$ cat src/rtl/ecg_buffer_ctrl.sv
// ---------------------------------------------------------------------------
// ecg_buffer_ctrl
//
// Owns the single-port ECG sample RAM that feeds the waveform renderer and
// shares it between a streaming sample source and the pixel-rate display
// read. During active video the display owns the RAM. Incoming samples are
// written only during blanking. At each frame start a scroll base is latched
// so that the trace shows the most recent VIS samples.
//
// Ports
//   clk, reset            pixel clock, synchronous active-high reset
//   x, y                  VGA timing counters (column / row)
//   frame_start           one-cycle pulse at the start of vertical blanking
//   pause                 1 = freeze the scroll base (writes continue)
//   in_valid/in_data      sample stream from the source
//   in_ready              combinational acceptance, low during video/latch
//   mem_en/we/addr/wdata  single-port RAM control
//   mem_rdata             RAM read data, one cycle after a read
//   sample_out/sample_vld sample for the column presented two cycles earlier
//   wr_ptr                next write address
//   fill_count            samples written since reset, saturating at DEPTH
// ---------------------------------------------------------------------------
module ecg_buffer_ctrl #(
    parameter int AW       = 8,
    parameter int DW       = 8,
    parameter int H_ACTIVE = 640,
    parameter int V_ACTIVE = 480,
    parameter int XSHIFT   = 2
) (
    input  logic          clk,
    input  logic          reset,
    input  logic [9:0]    x,
    input  logic [9:0]    y,
    input  logic          frame_start,
    input  logic          pause,
    input  logic          in_valid,
    input  logic [DW-1:0] in_data,
    output logic          in_ready,
    output logic          mem_en,
    output logic          mem_we,
    output logic [AW-1:0] mem_addr,
    output logic [DW-1:0] mem_wdata,
    input  logic [DW-1:0] mem_rdata,
    output logic [DW-1:0] sample_out,
    output logic          sample_vld,
    output logic [AW-1:0] wr_ptr,
    output logic [AW:0]   fill_count
);

    typedef logic [AW-1:0] addr_t;
    typedef logic [AW:0]   cnt_t;

    localparam int         DEPTH   = 2 ** AW;
    localparam int         VIS     = H_ACTIVE >> XSHIFT;
    localparam logic [9:0] H_ACT   = 10'(H_ACTIVE);
    localparam logic [9:0] V_ACT   = 10'(V_ACTIVE);
    localparam cnt_t       DEPTH_C = cnt_t'(DEPTH);
    localparam cnt_t       VIS_C   = cnt_t'(VIS);
    localparam addr_t      VIS_A   = addr_t'(VIS);
    localparam addr_t      ONE_A   = addr_t'(1);
    localparam cnt_t       ONE_C   = cnt_t'(1);

    typedef enum logic [1:0] {
        S_BLANK   = 2'd0,
        S_DISPLAY = 2'd1,
        S_LATCH   = 2'd2
    } state_t;

    // Fill counter increment that sticks at DEPTH once the buffer is full.
    function automatic cnt_t sat_inc(input cnt_t c);
        return (c >= DEPTH_C) ? DEPTH_C : c + ONE_C;
    endfunction

    // Sample column shown at pixel column px.
    function automatic addr_t col_of(input logic [9:0] px);
        logic [9:0] xs;
        xs = px >> XSHIFT;
        return addr_t'(xs);
    endfunction

    state_t  state_q, state_d;
    addr_t   wr_ptr_q, wr_ptr_d;
    cnt_t    fill_q, fill_d;
    addr_t   scroll_q, scroll_d;
    logic    vld_p1_q, vld_p1_d;
    logic    vld_p2_q, vld_p2_d;
    logic [DW-1:0] sample_p2_q, sample_p2_d;

    logic    active;
    logic    wr_fire;
    logic    rd_fire;
    addr_t   rd_addr;

    always_comb begin
        active   = (x < H_ACT) && (y < V_ACT);
        in_ready = !active && (state_q != S_LATCH);
        // A handshake seen while reset is asserted is dropped, not written.
        wr_fire  = in_valid && in_ready && !reset;
        rd_fire  = active && !reset;
        rd_addr  = scroll_q + col_of(x);

        mem_en    = wr_fire || rd_fire;
        mem_we    = wr_fire;
        mem_addr  = wr_fire ? wr_ptr_q : (rd_fire ? rd_addr : '0);
        mem_wdata = wr_fire ? in_data : '0;
    end

    always_comb begin
        state_d     = state_q;
        wr_ptr_d    = wr_ptr_q;
        fill_d      = fill_q;
        scroll_d    = scroll_q;

        unique case (state_q)
            // frame_start only counts when it arrives in settled blanking.
            S_BLANK:   state_d = (frame_start && !active) ? S_LATCH :
                                 (active ? S_DISPLAY : S_BLANK);
            S_DISPLAY: state_d = active ? S_DISPLAY : S_BLANK;
            S_LATCH:   state_d = active ? S_DISPLAY : S_BLANK;
            default:   state_d = S_BLANK;
        endcase

        if (wr_fire) begin
            wr_ptr_d = wr_ptr_q + ONE_A;
            fill_d   = sat_inc(fill_q);
        end

        // Until VIS samples exist the trace starts at address 0; afterwards
        // it ends at the newest sample (modulo-DEPTH subtraction).
        if (state_q == S_LATCH && !pause) begin
            scroll_d = (fill_q >= VIS_C) ? (wr_ptr_q - VIS_A) : '0;
        end

        // p1: read issued last cycle, mem_rdata valid now
        vld_p1_d    = rd_fire;
        // p2: registered output sample
        vld_p2_d    = vld_p1_q;
        sample_p2_d = vld_p1_q ? mem_rdata : sample_p2_q;
    end

    always_ff @(posedge clk) begin
        if (reset) begin
            state_q     <= S_BLANK;
            wr_ptr_q    <= '0;
            fill_q      <= '0;
            scroll_q    <= '0;
            vld_p1_q    <= 1'b0;
            vld_p2_q    <= 1'b0;
            sample_p2_q <= '0;
        end else begin
            state_q     <= state_d;
            wr_ptr_q    <= wr_ptr_d;
            fill_q      <= fill_d;
            scroll_q    <= scroll_d;
            vld_p1_q    <= vld_p1_d;
            vld_p2_q    <= vld_p2_d;
            sample_p2_q <= sample_p2_d;
        end
    end

    assign sample_out = sample_p2_q;
    assign sample_vld = vld_p2_q;
    assign wr_ptr     = wr_ptr_q;
    assign fill_count = fill_q;

endmodule

$ cat config.mk
export PLATFORM = ihp-sg13g2
export DESIGN_NAME = ecg_buffer_ctrl
export DESIGN_NICKNAME = d
export VERILOG_FILES = /design/src/rtl/ecg_buffer_ctrl.sv
export SDC_FILE = /design/constraint.sdc
export NUM_CORES = 1
export LEC_CHECK = 0
export ABC_AREA = 1
export BUFFER_PORTS_ARGS = -buffer_cell sg13g2_buf_2
export CAP_MARGIN = 40
export CORE_MARGIN = 20
export CORE_UTILIZATION = 54
export DETAILED_ROUTE_END_ITERATION = 10
export MAX_ROUTING_LAYER = Metal4
export PLACE_DENSITY_LB_ADDON = 0.3
export SYNTH_ARGS = -nofsm -noshare
export SYNTH_HDL_FRONTEND = slang
export SYNTH_SLANG_ARGS = --single-unit
export TNS_END_PERCENT = 20
$ cat constraint.sdc
create_clock -name clk -period 2.7 [get_ports clk]
set_clock_uncertainty 0.05 [all_clocks]
set_input_delay 0.27 -clock clk [delete_from_list [all_inputs] [get_ports clk]]
set_output_delay 0.27 -clock clk [all_outputs]
set_load 0.05 [all_outputs]
==> results of run 1 <==
-- layer usage --
layer | vias to the layer above | track usage (%) | share of wire (%)
Metal3 | 52 | 11.4 | 40
Metal2 | 880 | 22.0 | 57
Metal5 | - | - | 0
Metal1 | 1056 | - | -
Metal4 | 0 | 0 | 2.9
-- sequential cells by signal, indices dropped and copies added (netlist names) --
register and cells:
fill_count 9, sample_out 8, scroll_q 8, wr_ptr 8
state_q 2, sample_vld 1, vld_p1_q 1
-- layout make-up --
class                           instances  area, um2
Multi-Input combinational cell        171       1530
Tie cell                               37        269
Clock inverter                          3       16.3
Fill cell                             299       1430
Inverter                               32        176
Clock buffer                            9        131
Timing Repair Buffer                   87        773
Sequential cell                        37       1810
-- report_power, final --
| part | internal [mW] | switching [mW] |
|---|---|---|
| Clock | 0.125 | 0.129 |
| Combinational | 0.0374 | 0.0819 |
| Sequential | 0.755 | 0.00541 |
-- cells by family after synthesis --
kind of cell	count (synthesis)	share of synthesized area (%)
simple gates	105	24.1
other cells	1	0.201
buf+inv	41	7.15
xor+xnor	7	2.82
compound gates	59	15.5
flops	37	50.3
-- critical path, cell delays in order --
cell	delay, ns
buf_2	0.05
nand4_1	0.10
nor2b_1	0.11
a22oi_1	0.13
nand3_1	0.35
buf_1	0.22
buf_1	0.17
nor2b_1	0.08
buf_2	0.16
-- per-stage QoR --
step	total power [mW]	utilization [%]	hold WS [ns]	area (um2)	setup WS [ns]
final	1.13	76.7	0.161	4700	0.744
after global routing	1.17	76.7	0.141	4700	0.584
after CTS	1.14	76.7	0.152	4700	0.740
after detailed placement	0.887	74.3	0.226	4560	0.735
after global placement	0.884	74.3	0.212	4560	0.815
after floorplan	0.843	-	0.201	3870	0.739
-- cell usage in the layout (no fill, tap or decap), drive strengths merged, types with 8 or more instances in the layout --
| master | instances |
|---|---|
| a22oi | 8 |
| nor2b | 18 |
| tiehi | 37 |
| dfrbpq | 37 |
| o21ai | 29 |
| inv | 35 |
| a21oi | 20 |
| nor2 | 30 |
| buf | 96 |
| nand2 | 35 |
| nor3 | 13 |
-- path summary, 6_finish.rpt --
path / to / slack (ns) / cells past startpoint
worst max-delay path: mem_wdata[5] / 0.74 / 9
worst min-delay path: state_q[1] / 0.16 / 3
worst max register to register: fill_count[4] / 1.13 / 8
worst min register to register: state_q[1] / 0.23 / 1
==> flow_summary.json, run 1 <==
{
  "buffer_ports.inserted": 78,
  "critical_path_peak_fanout": 8,
  "final_cells": 376,
  "route.layer.metal2.wl_um": 4740,
  "power_per_cell_area_nw_per_um2": 241,
  "timing.hold.worst.start": "frame_start",
  "area_growth_pct": 30.5,
  "data_arrival_time_at_the_worst_slack_endpoint_ns": 1.64,
  "r2r-start": "state_q[0]",
  "synthesis.area_um2": 3610,
  "grt_util_all_layers_pct": 11.2,
  "timing.final.hold_violations": 0,
  "yosys_warnings": 1,
  "ctsRootBufferMaster": "buf_4",
  "ctsResizeCount": 0,
  "yosys.cell_count.top_type": "dfrbpq_1",
  "vdd.ir_drop.worst_v": 0.00327,
  "max_fanout_violation_count": 0,
  "drt_wl_total_um": 8310,
  "dr_total_vias": 1988,
  "die-area_um2": 14800,
  "vias_per_cell": 5.29,
  "placedCellCount": 364,
  "number_of_synthesized_register_bits": 37,
  "route.detailed.drc": 0,
  "drtPass1Iterations": 4,
  "metal3WireLength_um": 3320,
  "std_cell_rows": 20,
  "relSlewSlack_pct": 85.7,
  "synth_commonest_cells": "dfrbpq_1 (37), inv_1 (31), nand2_1 (31)",
  "worst_hold_path_type": "in -> reg",
  "grt_remaining_overflow": 0,
  "ys.flop_type": "dfrbpq_1",
  "netlist.top_cell.by_area": "dfrbpq_1",
  "num_tap_cells": 0,
  "yosysTopAreaCellShare_pct": 50.3,
  "grt_max_degree": 9,
  "placeableCoreArea_um2": 6130,
  "p_leak_nw": 112,
  "syn_area_per_cell_um2": 14.4,
  "numCtsBuffers": 9,
  "post_synth_inst_count": 250,
  "final_nets": 416,
  "final_period_demand_of_the_worst_path_ns": 1.96,
  "first_pass_grt_wire_length_um": 12900,
  "maxCapViolCount": 0,
  "crit_required_ns": 2.38,
  "cts_tree": "done",
  "clock_tree.htree_level_count": 3,
  "clk_pin_slew_worst_paths_ns": 0.04,
  "critPathLaunchType": "input pin",
  "worst_setup_path_startpoint": "y[6]",
  "routed-wl-metal4_um": 243,
  "max-clock-path-buffers": 2,
  "grt_setup_unrepaired": "false",
  "timing.final.crit_share_pct": 72.4,
  "wl_per_cell_um": 22.1,
  "grt_antenna_before_repair": 0,
  "io_count": 86,
  "final_antenna_net_count": 0,
  "post-cts-setup-buffers": 0,
  "insertedDiodeCount": 0,
  "clk_latency_ns": 0.22,
  "final-setup-viol-count": 0,
  "initialDrtViolationCount": 102,
  "yosys.cell_types.count": 26,
  "cp-end-kind": "primary output",
  "run_status": "complete, no violations",
  "synth_top_cells_by_area": "dfrbpq_1 (50%), o21ai_1 (7.3%), nand2_1 (6.2%)",
  "sequential_share_of_the_synthesized_area_pct": 50.3,
  "worst-slew-pin-transition_ns": 0.358,
  "fmaxAchievable_ghz": 0.511,
  "drive_gt1_share_pct": 24.7,
  "floorplan.die.height_um": 122,
  "detailedPlacementHpwl_um": 6760,
  "first_global_vias": 1999,
  "timing.final.max_slew_violations": 0,
  "final.setup.tns_ns": 0,
  "cts_num_sinks": 37,
  "finalWeightedCongestion": 0.685,
  "ctsHoldBuffers": 0,
  "start_util_pct": 58.8,
  "kind_of_critical_path": "in -> out",
  "chipWidth_um": 122
}
Note: power is estimated with default switching activity, not from simulation.
==> run 2: changes to the inputs <==
--- a/config.mk
+++ b/config.mk
@@ -9,7 +9,7 @@
 export BUFFER_PORTS_ARGS = -buffer_cell sg13g2_buf_2
 export CAP_MARGIN = 40
 export CORE_MARGIN = 20
-export CORE_UTILIZATION = 54
+export CORE_UTILIZATION = 45
 export DETAILED_ROUTE_END_ITERATION = 10
 export MAX_ROUTING_LAYER = Metal4
 export PLACE_DENSITY_LB_ADDON = 0.3
==> constraint.sdc (replaced) <==
create_clock -name clk -period 1.7 [get_ports clk]
set_clock_uncertainty 0.05 [all_clocks]
set_input_delay 0.17 -clock clk [delete_from_list [all_inputs] [get_ports clk]]
set_output_delay 0.17 -clock clk [all_outputs]
set_load 0.05 [all_outputs]
==> run 2 against run 1 <==
Cell count rose by 3.5%. Hold slack got worse by 0.10 ns. Die area rose by 13%. Critical endpoint is now mem_addr[7]. Critical path depth rose by 7. Sequential power rose by 59%. Global-route usage fell by 1.7 points. Sequential share of layout area fell by 1.1 points. First-iteration DRC count fell by 22%. Clock power rose by 54%.
==> flow_summary.json, run 2 (same netlist as run 1, synthesis figures left out) <==
{
  "run_status": "complete, no violations",
  "p_leak_nw": 179,
  "cts_tree": "done",
  "final-setup-viol-count": 0,
  "fmaxAchievable_ghz": 0.607,
  "placeableCoreArea_um2": 7420,
  "route.detailed.drc": 0,
  "buffer_ports.inserted": 78,
  "grt_setup_unrepaired": "true",
  "area_growth_pct": 34.4,
  "maxCapViolCount": 0,
  "wl_per_cell_um": 21.1,
  "max_fanout_violation_count": 0,
  "final_nets": 429,
  "start_util_pct": 48.6,
  "kind_of_critical_path": "reg -> out",
  "cts_num_sinks": 37,
  "final_common_cell": "buf_2",
  "clk_latency_ns": 0.22,
  "die-area_um2": 16800,
  "worst_hold_path_type": "in -> reg",
  "metal3WireLength_um": 3200,
  "first_pass_grt_wire_length_um": 12200,
  "routed-wl-metal4_um": 78,
  "critical_path_peak_fanout": 4,
  "floorplan.die.height_um": 130,
  "io_count": 86,
  "ctsHoldBuffers": 0,
  "power_per_cell_area_nw_per_um2": 369,
  "vias_per_cell": 4.93,
  "data_arrival_time_at_the_worst_slack_endpoint_ns": 1.43,
  "drive_gt1_share_pct": 26.5,
  "vdd.ir_drop.worst_v": 0.00468,
  "num_tap_cells": 0,
  "final_period_demand_of_the_worst_path_ns": 1.65,
  "grt_max_degree": 9,
  "ctsRootBufferMaster": "buf_4",
  "layout_common_cells": "buf_2 (77), tiehi (37), dfrbpq_1 (35), inv_1 (34), nor2_1 (30)",
  "route.layer.metal2.wl_um": 4950,
  "std_cell_rows": 22,
  "p_total_mw": 1.79,
  "max-clock-path-buffers": 2,
  "timing.final.hold_violations": 0,
  "timing.final.max_slew_violations": 0,
  "timing.final.crit_share_pct": 96.9,
  "worst-slew-pin-transition_ns": 0.364,
  "detailedPlacementHpwl_um": 6650,
  "drtPass1Iterations": 4,
  "first_global_vias": 1995,
  "finalWeightedCongestion": 0.653,
  "dr_total_vias": 1916,
  "clk_pin_slew_worst_paths_ns": 0.04,
  "grt_util_all_layers_pct": 9.48,
  "timing.hold.ws_ns": 0.0593,
  "critPathLaunchType": "register",
  "grt_remaining_overflow": 0,
  "crit_required_ns": 1.48,
  "initialDrtViolationCount": 80,
  "final_antenna_net_count": 0,
  "drt_wl_total_um": 8220,
  "largest_register_ffs": 9,
  "numCtsBuffers": 9,
  "relSlewSlack_pct": 85.5,
  "chipWidth_um": 130,
  "cp-end-kind": "primary output",
  "clock_tree.htree_level_count": 3,
  "grt_antenna_before_repair": 0,
  "insertedDiodeCount": 0
}
[run 2: per-stage QoR]
stage               setup WS, ns  cells  cell area (um2)  setup TNS (ns)  util, %
floorplan                -0.0610    286             3870          -0.651        -
global placement           0.198    367             4580               0     61.7
detailed placement         0.152    367             4580               0     61.7
CTS                      0.00111    381             4760               0     64.1
global route             -0.0850    389             4850          -0.150     65.3
finish                    0.0530    389             4850               0     65.3
[run 2: worst max-delay path: stages (launching register included)]
cell,delay [ns]
dfrbpq_2,0.19
nand2_2,0.06
o21ai_1,0.14
nand2_2,0.08
nand2_2,0.05
nand2_2,0.06
nand2_2,0.05
nand2_2,0.05
nand2_2,0.05
nand2_2,0.05
nand2_2,0.05
nand2_2,0.06
nand2_2,0.04
nand2_2,0.04
nand3_1,0.04
nand2_1,0.08
buf_8,0.10
[run 2: path summary, 6_finish.rpt]
path / slack, ns / cells after the start / end / start
worst max-delay path: 0.05 / 16 / mem_addr[7] / scroll_q[0]
worst min-delay path: 0.06 / 3 / state_q[1] / frame_start
worst max register to register: 0.40 / 8 / wr_ptr[2] / state_q[0]
worst min register to register: 0.23 / 1 / state_q[1] / state_q[0]
[run 2: final cells by class]
type,count,area (um2)
Fill cell,428,2580
Sequential cell,37,1820
Multi-Input combinational cell,171,1560
Timing Repair Buffer,100,882
Tie cell,37,269
Inverter,32,176
Clock buffer,9,131
Clock inverter,3,16.3
[run 2: routing by layer]
| layer | vias up | GRT usage, % | share of wire (%) |
|---|---|---|---|
| Metal5 | - | - | 0 |
| Metal4 | 0 | 0 | 0.95 |
| Metal3 | 23 | 9.52 | 39 |
| Metal2 | 814 | 18.9 | 60 |
| Metal1 | 1079 | - | - |
[run 2: what timing repair did]
action / CTS / global route
setup endpoints to repair: 1 / 3
pin swaps: 1 / 3
setup buffers: 2 / 8
gates resized for setup: 4 / 8
[run 2: where the power goes]
part	switching [mW]	internal, mW
Clock	0.193	0.199
Combinational	0.129	0.0614
Sequential	0.00831	1.20
==> run 3: changes to the inputs <==
--- a/config.mk
+++ b/config.mk
@@ -7,9 +7,8 @@
 export LEC_CHECK = 0
 export ABC_AREA = 1
 export BUFFER_PORTS_ARGS = -buffer_cell sg13g2_buf_2
-export CAP_MARGIN = 40
 export CORE_MARGIN = 20
-export CORE_UTILIZATION = 45
+export CORE_UTILIZATION = 35
 export DETAILED_ROUTE_END_ITERATION = 10
 export MAX_ROUTING_LAYER = Metal4
 export PLACE_DENSITY_LB_ADDON = 0.3
==> run 3 against run 2 <==
First-iteration DRC count down 21%. Core utilization is 16 points lower. Clock power about the same. Combinational power about the same. Sequential power about the same. Hold slack improved by 0.0041 ns.
==> flow_summary.json, run 3 (same netlist as run 1, synthesis figures left out) <==
{
  "run_status": "complete, no violations",
  "ctsRootBufferMaster": "buf_4",
  "insertedDiodeCount": 0,
  "worst_path_most_repeated_cell": "buf_1",
  "fmaxAchievable_ghz": 0.620,
  "max_stage_delay_ns": 0.20,
  "vias_per_cell": 4.89,
  "die-area_um2": 20000,
  "maxCapViolCount": 0,
  "final-setup-viol-count": 0,
  "highest_delay_cell_along_the_critical_path": "dfrbpq_2",
  "data_arrival_time_at_the_worst_slack_endpoint_ns": 1.39,
  "initialDrtViolationCount": 63,
  "metal3WireLength_um": 3410,
  "clock_tree.htree_level_count": 3,
  "worstPathBufferInverterCount": 7,
  "floorplan.die.height_um": 141,
  "worst-slew-pin-transition_ns": 0.376,
  "grt_max_degree": 9,
  "finalWeightedCongestion": 0.648,
  "max_fanout_violation_count": 0,
  "start_util_pct": 36.2,
  "std_cell_rows": 26,
  "vdd.ir_drop.worst_v": 0.00275,
  "detailedPlacementHpwl_um": 6630,
  "grt_util_all_layers_pct": 7.85,
  "timing.critical_path.cells": "nand2_2 -> o21ai_1 -> nand2_2 -> buf_1 -> buf_1 -> buf_2 -> buf_1 -> buf_1 -> buf_1 -> nor2b_2 -> o21ai_1 -> o21ai_1 -> buf_4",
  "final_period_demand_of_the_worst_path_ns": 1.61,
  "clk_latency_ns": 0.22,
  "buffer_ports.inserted": 78,
  "placeableCoreArea_um2": 9950,
  "final_common_cell": "buf_2",
  "utilization_of_the_core_after_routing_pct": 49.0,
  "drt_wl_total_um": 8160,
  "cp-end-kind": "primary output",
  "dr_total_vias": 1906,
  "io_count": 86,
  "grt_antenna_before_repair": 0,
  "max-clock-path-buffers": 2,
  "timing.final.crit_share_pct": 94.8,
  "p_leak_nw": 333,
  "route.layer.metal2.wl_um": 4690,
  "critical_path_peak_fanout": 3,
  "cts_num_sinks": 37,
  "cts_tree": "done",
  "power_per_cell_area_nw_per_um2": 367,
  "critPathLaunchType": "register",
  "p_total_mw": 1.79,
  "route.detailed.drc": 0,
  "first_pass_grt_wire_length_um": 12200,
  "area_growth_pct": 35.4,
  "final_nets": 430,
  "crit_required_ns": 1.48,
  "chipWidth_um": 141,
  "layout_common_cells": "buf_2 (77), tiehi (37), inv_1 (34), dfrbpq_1 (34)",
  "timing.final.hold_violations": 0,
  "drtPass1Iterations": 4,
  "grt_remaining_overflow": 0,
  "ctsHoldBuffers": 0,
  "routed-wl-metal4_um": 63,
  "timing.final.max_slew_violations": 0,
  "wl_per_cell_um": 20.9,
  "kind_of_critical_path": "reg -> out",
  "cpLargestDelayFamily": "buffers and inverters",
  "final_antenna_net_count": 0,
  "relSlewSlack_pct": 85.0,
  "clk_pin_slew_worst_paths_ns": 0.04,
  "largest_register_ffs": 9,
  "numCtsBuffers": 9,
  "drive_gt1_share_pct": 27.9,
  "worst_hold_path_type": "in -> reg",
  "grt_setup_unrepaired": "true",
  "num_tap_cells": 0,
  "first_global_vias": 1878
}
## run 3: final cells by class
| type | count | area (um2) |
|---|---|---|
| inverters | 32 | 176 |
| fillers | 636 | 5070 |
| flip-flops and latches | 37 | 1820 |
| multi-input cells | 171 | 1570 |
| tie cells | 37 | 269 |
| clock buffers | 9 | 131 |
| repair buffers | 101 | 904 |
| clock inverters | 3 | 16.3 |
## run 3: final timing paths
kind	from	end	slack (ns)	cells past startpoint
setup reg to reg	state_q[0]	wr_ptr[2]	0.44	8
hold reg to reg	state_q[0]	state_q[1]	0.23	1
setup / recovery	scroll_q[0]	mem_addr[2]	0.09	13
hold / removal	mem_rdata[7]	sample_out[7]	0.06	3
## run 3: report_power, final
| group | switching [mW] | internal [mW] | total (mW) |
|---|---|---|---|
| sequential | 0.00808 | 1.20 | 1.21 |
| combinational | 0.129 | 0.0622 | 0.192 |
| clock | 0.194 | 0.199 | 0.394 |
| total | 0.332 | 1.46 | 1.79 |
## run 3: timing repair
| item | 4_1_cts | 5_1_grt |
|---|---|---|
| setup buffers | 9 | 4 |
| pin swaps | 3 | 4 |
| endpoints found under the hold margin | 0 | 0 |
| setup endpoints to repair | 2 | 3 |
| resized for setup | 5 | 14 |
## run 3: metal layers
metal   vias to the layer above  global-route usage [%]  share of wire (%)
Metal4                        0                       0               0.77
Metal3                       13                    8.31                 42
Metal5                        -                       -                  0
Metal2                      806                    15.1                 57
Metal1                     1087                       -                  -
## run 3: tightest hold or removal path, delay by kind of cell
| family | cells | cell delay (ns) |
|---|---|---|
| AOI/OAI and AO/OA | 1 | 0.05 |
| buffers and inverters | 2 | 0.09 |
## run 3: metrics by stage
stage / worst slack (ns) / hold WS, ns / TNS [ns] / cell area, um2 / std cells
global placement: 0.171 / 0.207 / 0 / 4570 / 366
finish: 0.0883 / 0.0634 / 0 / 4880 / 390
global route: -0.0372 / 0.0439 / -0.0905 / 4880 / 390
detailed placement: 0.148 / 0.217 / 0 / 4570 / 366
CTS: 0.000749 / 0.0524 / 0 / 4810 / 387
floorplan: -0.0610 / 0.201 / -0.651 / 3870 / 286
